===== config.mk =====
export PLATFORM = ihp-sg13g2
export DESIGN_NAME = prog_loader
export DESIGN_NICKNAME = d
export VERILOG_FILES = /design/src/rtl/loader_pkg.sv /design/src/rtl/word_packer.sv /design/src/rtl/prog_loader.sv
export SDC_FILE = /design/constraint.sdc
export NUM_CORES = 1
export LEC_CHECK = 0
export ABC_AREA = 1
export BUFFER_PORTS_ARGS = -buffer_cell sg13g2_buf_2
export CAP_MARGIN = 20
export CORE_MARGIN = 25
export CORE_UTILIZATION = 56
export CTS_CLUSTER_DIAMETER = 80
export CTS_CLUSTER_SIZE = 7
export DETAILED_ROUTE_END_ITERATION = 8
export GPL_TIMING_DRIVEN = 0
export PLACE_DENSITY = 0.81
export SETUP_SLACK_MARGIN = 0.1
export SLEW_MARGIN = 20
export SYNTH_ARGS = -nofsm -noshare
export SYNTH_HDL_FRONTEND = slang
export SYNTH_SLANG_ARGS = --single-unit

===== constraint.sdc =====
create_clock -name CLOCK -period 2.3 [get_ports CLOCK]
set_input_delay 0.575 -clock CLOCK [delete_from_list [all_inputs] [get_ports CLOCK]]
set_output_delay 0.575 -clock CLOCK [all_outputs]
set_load 0.05 [all_outputs]

===== src/rtl/loader_pkg.sv =====
// Shared types and constants for the byte-stream program loader.
// Optional trailing checksum byte is enabled with LOADER_CHECKSUM_EN.
package loader_pkg;

  localparam int MEMSIZE_DEFAULT = 768;
  localparam int WORD_BYTES      = 4;

  typedef enum logic [2:0] {
    ST_LEN_LO,
    ST_LEN_HI,
    ST_DATA,
    ST_FLUSH,
    ST_CHK,
    ST_DONE,
    ST_ERR
  } state_t;

  // Byte address of the word that contains byte offset cnt.
  function automatic logic [15:0] word_base(input logic [15:0] cnt);
    return cnt & ~16'(WORD_BYTES - 1);
  endfunction

endpackage


===== src/rtl/word_packer.sv =====
// Collects stream bytes into one little-endian 32-bit word, lane by lane.
// Updates one cycle after load/clear; no backpressure, clear wins over load.
module word_packer (
  input  logic        CLOCK,
  input  logic        RESET,
  input  logic [7:0]  byte_dat,
  input  logic [1:0]  lane,
  input  logic        load,
  input  logic        clear,
  output logic [31:0] word
);

  always_ff @(posedge CLOCK or negedge RESET) begin
    if (!RESET) begin
      word <= '0;
    end else if (clear) begin
      word <= '0;
    end else if (load) begin
      word[lane*8 +: 8] <= byte_dat;
    end
  end

endmodule


===== src/rtl/prog_loader.sv =====
// Boot loader: length-prefixed byte stream -> CPU word writes, CPU held in reset until done.
// One write per filled word; IN_READY registered and low outside length/data/checksum states. Macro: LOADER_CHECKSUM_EN.
module prog_loader
  import loader_pkg::*;
#(
  parameter int MEMSIZE = MEMSIZE_DEFAULT,
  parameter int ADDR_W  = 32
) (
  input  logic              CLOCK,
  input  logic              RESET,
  input  logic              IN_VALID,
  input  logic [7:0]        IN_DATA,
  output logic              IN_READY,
  output logic              write_flag,
  output logic [ADDR_W-1:0] write_addr,
  output logic [31:0]       write_value,
  output logic              CPU_RESET,
  output logic              DONE,
  output logic              ERROR
);

  localparam logic [15:0] MEM_LEN = 16'(MEMSIZE);
`ifdef LOADER_CHECKSUM_EN
  localparam state_t ST_AFTER = ST_CHK;
`else
  localparam state_t ST_AFTER = ST_DONE;
`endif

  state_t      state, state_d;
  logic        acc, last_byte;
  logic [1:0]  lane;
  logic [15:0] len, byte_cnt, len_full;
  logic        in_ready_d, wr_vld_d, pack_load;
  logic [31:0] wr_value_d, word;
`ifdef LOADER_CHECKSUM_EN
  logic [7:0]  sum;
`endif

  assign acc       = IN_VALID && IN_READY;
  assign lane      = byte_cnt[1:0];
  assign last_byte = (byte_cnt + 16'd1) == len;
  assign len_full  = {IN_DATA, len[7:0]};

  always_ff @(posedge CLOCK or negedge RESET) begin
    if (!RESET) state <= ST_LEN_LO;
    else        state <= state_d;
  end

  always_comb begin
    state_d = state;
    case (state)
      ST_LEN_LO: if (acc) state_d = ST_LEN_HI;
      ST_LEN_HI: begin
        if (acc) begin
          if (len_full == 16'd0)        state_d = ST_AFTER;
          else if (len_full > MEM_LEN)  state_d = ST_ERR;
          else                          state_d = ST_DATA;
        end
      end
      ST_DATA: begin
        if (acc && last_byte) state_d = (lane == 2'd3) ? ST_AFTER : ST_FLUSH;
      end
      ST_FLUSH: state_d = ST_AFTER;
`ifdef LOADER_CHECKSUM_EN
      ST_CHK: if (acc) state_d = (IN_DATA == sum) ? ST_DONE : ST_ERR;
`endif
      ST_DONE: state_d = ST_DONE;
      ST_ERR:  state_d = ST_ERR;
      default: state_d = ST_LEN_LO;
    endcase
  end

  // Ready follows the state we are entering so it lines up with the byte that state consumes.
  always_comb begin
    in_ready_d = (state_d == ST_LEN_LO) || (state_d == ST_LEN_HI) ||
                 (state_d == ST_DATA)   || (state_d == ST_CHK);
    wr_vld_d   = (state == ST_DATA && acc && lane == 2'd3) || (state == ST_FLUSH);
    wr_value_d = (state == ST_FLUSH) ? word : {IN_DATA, word[23:0]};
    pack_load  = (state == ST_DATA) && acc && (lane != 2'd3);
  end

  word_packer u_packer (
    .CLOCK    (CLOCK),
    .RESET    (RESET),
    .byte_dat (IN_DATA),
    .lane     (lane),
    .load     (pack_load),
    .clear    (wr_vld_d),
    .word     (word)
  );

  // DONE/CPU_RESET follow the registered state, so CPU release lands after the final write pulse.
  always_ff @(posedge CLOCK or negedge RESET) begin
    if (!RESET) begin
      IN_READY    <= 1'b0;
      write_flag  <= 1'b0;
      write_addr  <= '0;
      write_value <= '0;
      CPU_RESET   <= 1'b1;
      DONE        <= 1'b0;
      ERROR       <= 1'b0;
    end else begin
      IN_READY   <= in_ready_d;
      write_flag <= wr_vld_d;
      if (wr_vld_d) begin
        write_addr  <= ADDR_W'(word_base(byte_cnt));
        write_value <= wr_value_d;
      end
      CPU_RESET <= (state != ST_DONE);
      DONE      <= (state == ST_DONE);
      ERROR     <= (state == ST_ERR);
    end
  end

  always_ff @(posedge CLOCK or negedge RESET) begin
    if (!RESET) begin
      len      <= '0;
      byte_cnt <= '0;
    end else begin
      if (state == ST_LEN_LO && acc) len[7:0]  <= IN_DATA;
      if (state == ST_LEN_HI && acc) len[15:8] <= IN_DATA;
      if (state == ST_DATA && acc)   byte_cnt  <= byte_cnt + 16'd1;
    end
  end

`ifdef LOADER_CHECKSUM_EN
  always_ff @(posedge CLOCK or negedge RESET) begin
    if (!RESET)                    sum <= '0;
    else if (state == ST_DATA && acc) sum <= sum + IN_DATA;
  end
`endif

endmodule


==> results of run 1 <==
## per-stage QoR
stage / instances / setup TNS (ns) / hold slack (ns) / area, um^2 / total power [mW]
2_1_floorplan: 587 / 0 / 0.254 / 9750 / 5.79
3_3_place_gp: 648 / 0 / 0.263 / 10300 / 6.36
3_5_place_dp: 686 / -0.168 / 0.267 / 10600 / 6.54
6_report: 764 / 0 / 0.278 / 11700 / 8.31
4_1_cts: 748 / 0 / 0.278 / 11500 / 8.23
5_1_grt: 764 / -0.130 / 0.293 / 11700 / 8.70
## flip-flops by register name, summed over array words and instances, names as in the netlist
name,count
IN_READY,1
ERROR,1
write_addr,14
DONE,1
state,3
write_flag,1
write_value,32
u_packer.word,32
len,16
CPU_RESET,1
byte_cnt,16
## power breakdown
part / switching [mW] / internal (mW) / total (mW)
logic: 1.58 / 0.775 / 2.35
clock network: 0.647 / 1.04 / 1.69
registers: 0.316 / 3.95 / 4.27
total: 2.54 / 5.77 / 8.31
## path summary, 6_finish.rpt
path | cells after the start | endpoint | slack (ns)
setup / recovery | 14 | IN_READY$_DFF_PN0_ | 0.06
hold / removal | 2 | u_packer.word[26]$_DFFE_PN0P_ | 0.28
setup reg to reg | 14 | IN_READY$_DFF_PN0_ | 0.06
hold reg to reg | 2 | u_packer.word[26]$_DFFE_PN0P_ | 0.28
max in group asynchronous | 5 | write_value[15]$_DFFE_PN0P_ | 0.96
min in group asynchronous | 3 | write_value[3]$_DFFE_PN0P_ | 0.75
## cells in the mapped netlist, types with 2 or more instances
cell      number  share of area [%]
a21oi_1       25                2.4
buf_1         38                2.9
buf_8          2               0.49
dfrbpq_1     118                 60
inv_1         66                3.7
mux2_1        22                4.1
nand2_1      124                9.4
nand3_1       14                1.3
nand4_1        8               0.90
nor2_1        49                3.7
nor3_1         4               0.38
nor3_2         4               0.68
o21ai_1       74                7.0
xnor2_1       14                2.1
xor2_1         2               0.30
## placed cells by master, fill, tap and decap left out
master	n
nand3_1	14
tielo	18
nand4_1	8
buf_8	18
nand2_1	123
xnor2_1	14
buf_2	64
nand2b_1	1
nand3b_1	1
nor2_2	2
nor4_1	1
o21ai_1	74
a21oi_1	25
dfrbpq_1	117
nor2_1	47
inv_1	76
dfrbpq_2	1
buf_1	89
mux2_1	22
nor3_1	3
xor2_1	2
nor3_2	5
nand2_2	2
buf_4	37
## layer usage
metal,share of wire (%),vias to the layer above
Metal3,43,160
Metal2,52,2111
Metal4,4.2,4
Metal1,-,2264
Metal5,0.17,-
## logic make-up after synthesis
| family | count (synthesis) |
|---|---|
| simple gates | 207 |
| flops | 118 |
| buf+inv | 107 |
| compound gates | 99 |
| mux | 22 |
| xor+xnor | 16 |
| other cells | 1 |
## worst max-delay path: stages, from the launching register on
cell and delay (ns):
dfrbpq_1 0.20, buf_8 0.08, nand2_2 0.09, nor3_2 0.14, nand4_1 0.12, buf_4 0.11
nor3_2 0.12, nand4_1 0.14, buf_4 0.13, nor3_2 0.11, xnor2_1 0.18, xnor2_1 0.17
nand3_1 0.21, o21ai_1 0.21, a21oi_1 0.09
## area by class of cell
class                           instances  area [um^2]
Fill cell                             753         5100
Clock inverter                         10         54.4
Buffer                                 41          332
Tie cell                               18          131
Sequential cell                       118         5780
Clock buffer                           49          856
Inverter                               66          359
Multi-Input combinational cell        344         3160
Timing Repair Buffer                  118         1000
## repair_timing
item,in CTS,in global routing
setup buffers,3,16
hold endpoints to repair,0,0
gates cloned,0,0
endpoints found under the setup margin,5,25
hold buffers,0,0
resized for setup,1,7
pin swaps,2,13
==> impl_metrics.toml, run 1 <==
[sta]
report.final.setup_viol = 0
clock_skew_ns = 0.0167
finalCritPeriodShare_pct = 97.3
tightest_slew_ns = 0.306
slew_headroom_pct = 87.8
fin_crit_ns = 2.24
timing.fmax_mhz = 447
rsz0062_at_grt = "true"
final_hold_viol_count = 0
slew_violations = 0
drv_fanout = 1
setup_ws_ns = 0.0625

[final_layout]
drive_gt1_share_pct = 16.9
final_nets = 767
diodes = 0
syn_to_final_growth_pct = 21.3
fin_util_pct = 69.6

[setup_path]
arrival_ns = 2.53
reg2reg_from = "byte_cnt[1]$_DFFE_PN0P_"
path_class = "register to register"
crit_path_end_kind = "register"
crit_path_start = "byte_cnt[1]$_DFFE_PN0P_"
crit_required_ns = 2.60
crit_fanout = 5
start_kind = "register"

[clock_tree]
insertion_delay_ns = 0.43
clk_pin_slew_ns = 0.04
cts_buffers = 49
cts.root.buffer_cell = "buf_4"
h-tree-depth = 5
cts_tree = "done"
cts.sinks = 118
clock_path_buffers = 3

[place]
port_buffers = 61
pre_cts_ws_ns = -0.0688
dp_hpwl_um = 15200
gp_congestion = 0.536

[synthesis]
synth_xor_area_share_pct = 2.41
synth_compound_area_share_pct = 9.33
syn_avg_cell_area_um2 = 16.9
synth_cells = 570
ys_seq_area_share_pct = 60.1
syn-cell-area_um2 = 9620
synth_comb_area_leader = "simple AND/OR/NAND/NOR gates"
synth_mux_area_share_pct = 4.15
yosysWarnings = 1
ys_types = 21
synth_ff_type = "dfrbpq_1"
synth_seq_cells = 118
synthSimpleGateAreaFrac_pct = 16.8

[grt]
grt_max_degree = 17
metal3_usage_pct = 13.2
antenna_found_initial = 0
grt_usage_pct = 8.39
first_global_vias = 4537
gr-usage-metal4_pct = 0.255
grt_util_metal2_pct = 21.0
gr-max-usage-layer = "Metal2"
overflow = 0
grt_pass1_wl_um = 31400

[drt]
num_vias = 4539
metal2_length_um = 10900
route.metal3.wl_um = 9100
viasPerCell = 5.94
drt_iter0_drc = 279
first_pass_iters = 4
drtAntennaViolNets = 0
drt-total-wl_um = 21000
drc_errors = 0
wl_metal4_um = 874
wl_per_cell_um = 27.4

[die]
die_w_um = 181
fp-row-count = 34
die_y_um = 181
start_util_pct = 57.4
taps = 0
core_um2 = 16800
ios = 80
dieArea_um2 = 32800

[outcome]
violations = "max-fanout violations"
status = "finished with violations"

[hold_path]
hold_class = "register to register"
min-delay-start = "u_packer.word[26]$_DFFE_PN0P_"

[power_and_ir_drop]
peakVddDrop_uv = 9180
p_per_area_nw_per_um2 = 712
leakage_nw = 399

[run]
cap_violations = 0
(Power assumes the default switching activity.)
==> inputs of run 2 (changes only) <==
--- a/config.mk
+++ b/config.mk
@@ -5,7 +5,6 @@
 export SDC_FILE = /design/constraint.sdc
 export NUM_CORES = 1
 export LEC_CHECK = 0
-export ABC_AREA = 1
 export BUFFER_PORTS_ARGS = -buffer_cell sg13g2_buf_2
 export CAP_MARGIN = 20
 export CORE_MARGIN = 25
@@ -14,8 +13,8 @@
 export CTS_CLUSTER_SIZE = 7
 export DETAILED_ROUTE_END_ITERATION = 8
 export GPL_TIMING_DRIVEN = 0
-export PLACE_DENSITY = 0.81
-export SETUP_SLACK_MARGIN = 0.1
+export PLACE_DENSITY = 0.8
+export SETUP_SLACK_MARGIN = 0.15
 export SLEW_MARGIN = 20
 export SYNTH_ARGS = -nofsm -noshare
 export SYNTH_HDL_FRONTEND = slang
==> run 2 against run 1 <==
The run still ends with max-fanout violations unresolved. Highest routed layer is now Metal4. Combinational power shrank 6%. Largest power group unchanged. Critical path type unchanged. Clock skew down 0.011 ns. Critical path depth fell by 2.
==> impl_metrics.toml, run 2 <==
[drt]
num_vias = 4157
first_pass_iters = 4
wl_per_cell_um = 29.8
drtAntennaViolNets = 0
drc_errors = 0
drt_iter0_drc = 255
viasPerCell = 6.20
drt-total-wl_um = 20000

[power_and_ir_drop]
comb_power_share_pct = 27.9
leakage_nw = 417
p_per_area_nw_per_um2 = 664
power_switching_mw = 2.19
p_clk_share_pct = 21.3
switching_share_pct = 27.9
intPower_mw = 5.68
seqPwrFrac_pct = 50.8
peakVddDrop_uv = 13800
finalPower_mw = 7.88

[setup_path]
rrSetupSlack_ns = 0.36
crit_path_end_kind = "register"
path_class = "register to register"
start_kind = "register"
arrival_ns = 2.25
crit_required_ns = 2.61
crit_fanout = 8

[synthesis]
yosysWarnings = 1
syn_avg_cell_area_um2 = 20.2
syn-cell-area_um2 = 9990
synth_comb_area_leader = "simple AND/OR/NAND/NOR gates"
ys_types = 34
synth.area.top_cells = "dfrbpq_1, mux2_1, xnor2_1"
synth_compound_area_share_pct = 5.14
synth.most_common_cell = "dfrbpq_1"
yosysTopAreaCell = "dfrbpq_1"
synth_ff_type = "dfrbpq_1"
synth_cells = 495
synth_mux_area_share_pct = 12.4
synthSimpleGateAreaFrac_pct = 14.7
synth_top_area_share_pct = 57.9
ys_seq_area_share_pct = 57.9
synth.top_cells.by_count = "dfrbpq_1, mux2_1, buf_1, nor2b_1, a21oi_1"
synth_seq_cells = 118
synth_xor_area_share_pct = 4.21

[clock_tree]
cts.sinks = 118
clk_pin_slew_ns = 0.04
cts.root.buffer_cell = "buf_4"
cts_buffers = 49
insertion_delay_ns = 0.43
h-tree-depth = 5
clock_path_buffers = 3
cts_hold_buf = 0
cts_resized = 1
cts_tree = "done"
post-cts-setup-buffer-count = 0

[place]
gp_congestion = 0.532
dp.cells = 612
dp_hpwl_um = 14700
port_buffers = 59

[die]
core_um2 = 17100
die_w_um = 184
fp-row-count = 34
taps = 0
ios = 80
die_y_um = 184
start_util_pct = 58.5
dieArea_um2 = 33700

[sta]
tightest_slew_ns = 0.283
rsz0062_at_grt = "false"
drv_fanout = 1
timing.fmax_mhz = 516
fin_crit_ns = 1.94
finalCritPeriodShare_pct = 84.2
final_hold_viol_count = 0
whs_ns = 0.277
slew_headroom_pct = 88.7
report.final.setup_viol = 0
clock_skew_ns = 0.00561
slew_violations = 0
setup-tns-final_ns = 0

[final_layout]
layoutNonFillerInstCount = 671
syn_to_final_growth_pct = 18.7
reg.largest.list = "u_packer.word x32, write_value x32"
drive_gt1_share_pct = 20.3
final_cell_mix = "dfrbpq_1, buf_1, buf_2"
final_nets = 674
diodes = 0
n_fill_cell = 735
layout_commonest_cell = "dfrbpq_1"

[grt]
first_global_vias = 4532
grt_usage_pct = 8.23
antenna_found_initial = 0
grt_max_degree = 17
grt_pass1_wl_um = 31300
overflow = 0

[outcome]
violations = "max-fanout violations"
status = "finished with violations"

[run]
cap_violations = 0

[hold_path]
hold_class = "register to register"
-- run 2: changes by cell type in the layout (fill, tap and decap cells not counted), moves of 6 or more --
cell / delta
nor2b_1: +31
nor4_1: +7
nand2b_1: +6
buf_1: -12
mux2_1: +46
nand2_1: -95
xnor2_1: +8
buf_2: +6
and2_1: +14
a22oi_1: +8
o21ai_1: -59
nor2_1: -23
inv_1: -59
-- run 2: stage by stage --
step	worst slack [ns]	instance area, um^2	utilization [%]
2_1_floorplan	0.741	10100	-
3_3_place_gp	0.0936	10600	62.3
3_5_place_dp	-0.275	10900	64.1
4_1_cts	0.209	11900	69.4
5_1_grt	0.237	11900	69.4
6_report	0.363	11900	69.4
-- run 2: kinds of logic after synthesis --
group	count (synthesis)
mux	68
simple gates	162
compound gates	54
buf+inv	63
other cells	1
flops	118
xor+xnor	29
-- run 2: per-layer routing --
metal   vias to the layer above  global-route usage [%]  wire length [um]
Metal5                        -                       0                 0
Metal2                     1954                    19.4              9800
Metal3                      103                    13.7              9520
Metal4                        0                   0.359               676
Metal1                     2100                       -                 -
-- run 2: path summary, 6_finish.rpt --
check | startpoint | cells past startpoint | end
max in group asynchronous | RESET | 4 | u_packer.word[28]$_DFFE_PN0P_
min | u_packer.word[31]$_DFFE_PN0P_ | 1 | u_packer.word[31]$_DFFE_PN0P_
max | state[0]$_DFF_PN0_ | 12 | write_value[2]$_DFFE_PN0P_
min reg2reg | u_packer.word[31]$_DFFE_PN0P_ | 1 | u_packer.word[31]$_DFFE_PN0P_
min in group asynchronous | RESET | 2 | len[9]$_DFFE_PN0P_
max reg2reg | state[0]$_DFF_PN0_ | 12 | write_value[2]$_DFFE_PN0P_
-- run 2: final cells by class --
| cell class | instances | area, um^2 | share of cell area, % |
|---|---|---|---|
| inverters | 7 | 38.1 | 0.321 |
| plain buffers | 56 | 523 | 4.41 |
| flip-flops and latches | 118 | 5780 | 48.7 |
| clock inverters | 10 | 54.4 | 0.459 |
| tie cells | 18 | 131 | 1.10 |
| repair buffers | 100 | 838 | 7.07 |
| multi-input cells | 313 | 3640 | 30.7 |
| clock buffers | 49 | 856 | 7.22 |
-- run 2: power groups by stage --
stage                     clock network, mW  logic (mW)  registers, mW
final                                  1.68        2.20           4.00
after global placement                    0        2.05           4.01
after CTS                              1.68        2.19           4.00
after detailed placement                  0        2.17           4.03
after global routing                   1.81        2.36           4.05
after floorplan                           0        1.15           4.40
-- run 2: worst max-delay path, cell delays in order (launching register included) --
cell      delay (ns)
dfrbpq_1        0.22
nand2b_2        0.16
nor3_2          0.13
buf_2           0.17
and2_1          0.13
buf_8           0.08
buf_1           0.17
nor2_2          0.10
buf_8           0.09
buf_2           0.14
buf_8           0.11
buf_2           0.15
mux2_1          0.16
==> inputs of run 3 (changes only) <==
--- a/config.mk
+++ b/config.mk
@@ -5,15 +5,16 @@
 export SDC_FILE = /design/constraint.sdc
 export NUM_CORES = 1
 export LEC_CHECK = 0
+export ABC_AREA = 1
 export BUFFER_PORTS_ARGS = -buffer_cell sg13g2_buf_2
 export CAP_MARGIN = 20
 export CORE_MARGIN = 25
-export CORE_UTILIZATION = 56
+export CORE_UTILIZATION = 51
 export CTS_CLUSTER_DIAMETER = 80
 export CTS_CLUSTER_SIZE = 7
 export DETAILED_ROUTE_END_ITERATION = 8
 export GPL_TIMING_DRIVEN = 0
-export PLACE_DENSITY = 0.8
+export PLACE_DENSITY = 0.77
 export SETUP_SLACK_MARGIN = 0.15
 export SLEW_MARGIN = 20
 export SYNTH_ARGS = -nofsm -noshare
==> constraint.sdc (replaced) <==
create_clock -name CLOCK -period 1.59 [get_ports CLOCK]
set_input_delay 0.3975 -clock CLOCK [delete_from_list [all_inputs] [get_ports CLOCK]]
set_output_delay 0.3975 -clock CLOCK [all_outputs]
set_load 0.05 [all_outputs]
==> run 3 against run 2 <==
The flow finishes with violations (max-fanout violations, negative setup slack). Critical path depth rose by 8. Clock-buffer cell count is the same. Global-route usage is 0.33 points lower. Clock skew is 0.0058 ns higher. Sequential cell count unchanged. Via count up 10%. Worst setup slack got worse by 0.87 ns. Register-to-register slack got worse by 0.87 ns. Power is 56% higher. Hold slack got worse by 0.081 ns. Non-clock buffer count up 15. Critical path type unchanged.
==> impl_metrics.toml, run 3 (same netlist as run 1, synthesis figures left out) <==
[final_layout]
diodes = 0
reg.largest.list = "u_packer.word x32, write_value x32"
layout_commonest_cell = "dfrbpq_1"
fin_util_pct = 66.7
stdcell_area_um2 = 12100
multi_input_area_um2 = 3220
final_cell_mix = "dfrbpq_1, nand2_1, buf_1"
n_fill_cell = 855
drive_gt1_share_pct = 22.9
seq_area_um2 = 5780
final_nets = 779
syn_to_final_growth_pct = 25.5

[place]
gp_congestion = 0.541
port_buffers = 61
dpl_cell_area_um2 = 10600
dp_hpwl_um = 15200

[drt]
drc_errors = 0
drtAntennaViolNets = 0
wl_per_cell_um = 27.3
num_vias = 4586
first_pass_iters = 4
drt_iter0_drc = 265
drt-total-wl_um = 21200
viasPerCell = 5.91

[sta]
rsz0062_at_grt = "true"
drv_fanout = 1
clock_skew_ns = 0.0114
timing.fmax_mhz = 476
tightest_slew_ns = 0.276
whs_ns = 0.196
setup_ws_ns = -0.510
slew_headroom_pct = 89.0
slew_violations = 0
finalCritPeriodShare_pct = 132
report.final.setup_viol = 5
fin_crit_ns = 2.10
final_hold_viol_count = 0

[setup_path]
arrival_ns = 2.39
start_kind = "register"
crit_fanout = 5
reg2reg_from = "byte_cnt[0]$_DFFE_PN0P_"
cp_num_buf_inv = 3
cp_common_cell = "nand2_1"
rrSetupSlack_ns = -0.51
cpMaxStageDelayCell = "o21ai_1"
crit_required_ns = 1.88
path_cells = "buf_8 -> buf_2 -> inv_4 -> nand2_1 -> a21oi_1 -> nand3_1 -> nor2_1 -> nand2_1 -> nor2_1 -> nand2_1 -> nor2_1 -> nand2_1 -> nor2_1 -> nand2_1 -> nor2_2 -> nand3_1 -> nor2_2 -> nand4_1 -> o21ai_1 -> a21oi_1"
path_class = "register to register"
worstRegToRegCells = 20
crit_path_end_kind = "register"
cp_slowest_stage_delay_ns = 0.19
path_delay_family = "simple AND/OR/NAND/NOR gates"
r2r_end = "IN_READY$_DFF_PN0_"

[grt]
grt_usage_pct = 7.90
first_global_vias = 4728
antenna_found_initial = 0
grt_max_degree = 17
overflow = 0
grt_pass1_wl_um = 32500

[die]
ios = 80
fp-row-count = 35
core_um2 = 18100
dieArea_um2 = 35100
die_y_um = 187
die_w_um = 187
taps = 0
start_util_pct = 53.2

[power_and_ir_drop]
leakage_nw = 461
finalPower_mw = 12.3
p_per_area_nw_per_um2 = 1020
peakVddDrop_uv = 14300

[hold_path]
min-delay-start = "IN_DATA[2]"
hold_path_end = "write_value[26]$_DFFE_PN0P_"
holdPathStages = 3
hold_class = "input pin to register"

[outcome]
status = "finished with violations"
violations = "max-fanout violations, negative setup slack"

[clock_tree]
cts.root.buffer_cell = "buf_4"
cts_buffers = 49
h-tree-depth = 5
clk_pin_slew_ns = 0.04
cts_tree = "done"
clock_path_buffers = 3
cts.sinks = 118
insertion_delay_ns = 0.43

[run]
cap_violations = 0
==> run 3: cell count changes in the layout (fill, tap and decap cells not counted), moves of 14 or more <==
cell / before / now
nand2_1: 28 / 114
and2_1: 14 / 0
inv_1: 17 / 65
mux2_1: 68 / 22
nor2b_1: 31 / 0
nor2_1: 24 / 42
o21ai_1: 15 / 74
==> run 3: power by group <==
group	switching [mW]	internal (mW)
clock	0.913	1.51
sequential	0.446	5.72
combinational	2.37	1.32
total	3.73	8.54
==> run 3: per-stage QoR <==
step	setup slack (ns)	cells	TNS (ns)
detailed placement	-0.597	687	-33.03
global route	-0.650	776	-2.66
global placement	-0.446	648	-71.30
CTS	-0.447	763	-1.51
finish	-0.510	776	-1.91
floorplan	-0.116	587	-0.289
==> run 3: cell type report <==
class                           instances  share of cell area [%]
Buffer                                 41                    3.38
Clock buffer                           49                    7.09
Clock inverter                         10                   0.451
Inverter                               66                    3.20
Multi-Input combinational cell        344                    26.7
Sequential cell                       118                    47.9
Tie cell                               18                    1.08
Timing Repair Buffer                  130                    10.2
==> run 3: worst max path at each step <==
stage,startpoint,endpoint,slack (ns),cells past startpoint
finish,byte_cnt[0]$_DFFE_PN0P_,IN_READY$_DFF_PN0_,-0.51,20
global route,byte_cnt[0]$_DFFE_PN0P_,IN_READY$_DFF_PN0_,-0.65,20
CTS,byte_cnt[1]$_DFFE_PN0P_,IN_READY$_DFF_PN0_,-0.45,15
detailed placement,byte_cnt[0]$_DFFE_PN0P_,IN_READY$_DFF_PN0_,-0.60,13
global placement,byte_cnt[0]$_DFFE_PN0P_,IN_READY$_DFF_PN0_,-0.45,13
floorplan,byte_cnt[0]$_DFFE_PN0P_,IN_READY$_DFF_PN0_,-0.12,14
==> run 3: repair_timing <==
item                                    in CTS  in global routing
setup buffers                               17                 13
hold endpoints to repair                     0                  0
pin swaps                                   16                 27
endpoints found under the setup margin      88                 81
hold buffers                                 0                  0
resized for setup                           46                 38
==> run 3: routing by layer <==
layer | routed length [um] | GRT usage, % | up-vias
Metal1 | - | - | 2294
Metal2 | 10500 | 18.8 | 2094
Metal3 | 9600 | 13.2 | 189
Metal4 | 1080 | 0.173 | 9
Metal5 | 72 | 0 | -
==> run 3: tightest hold or removal path: stages <==
cell and delay (ns):
buf_2 0.06, a21oi_1 0.07, o21ai_1 0.05
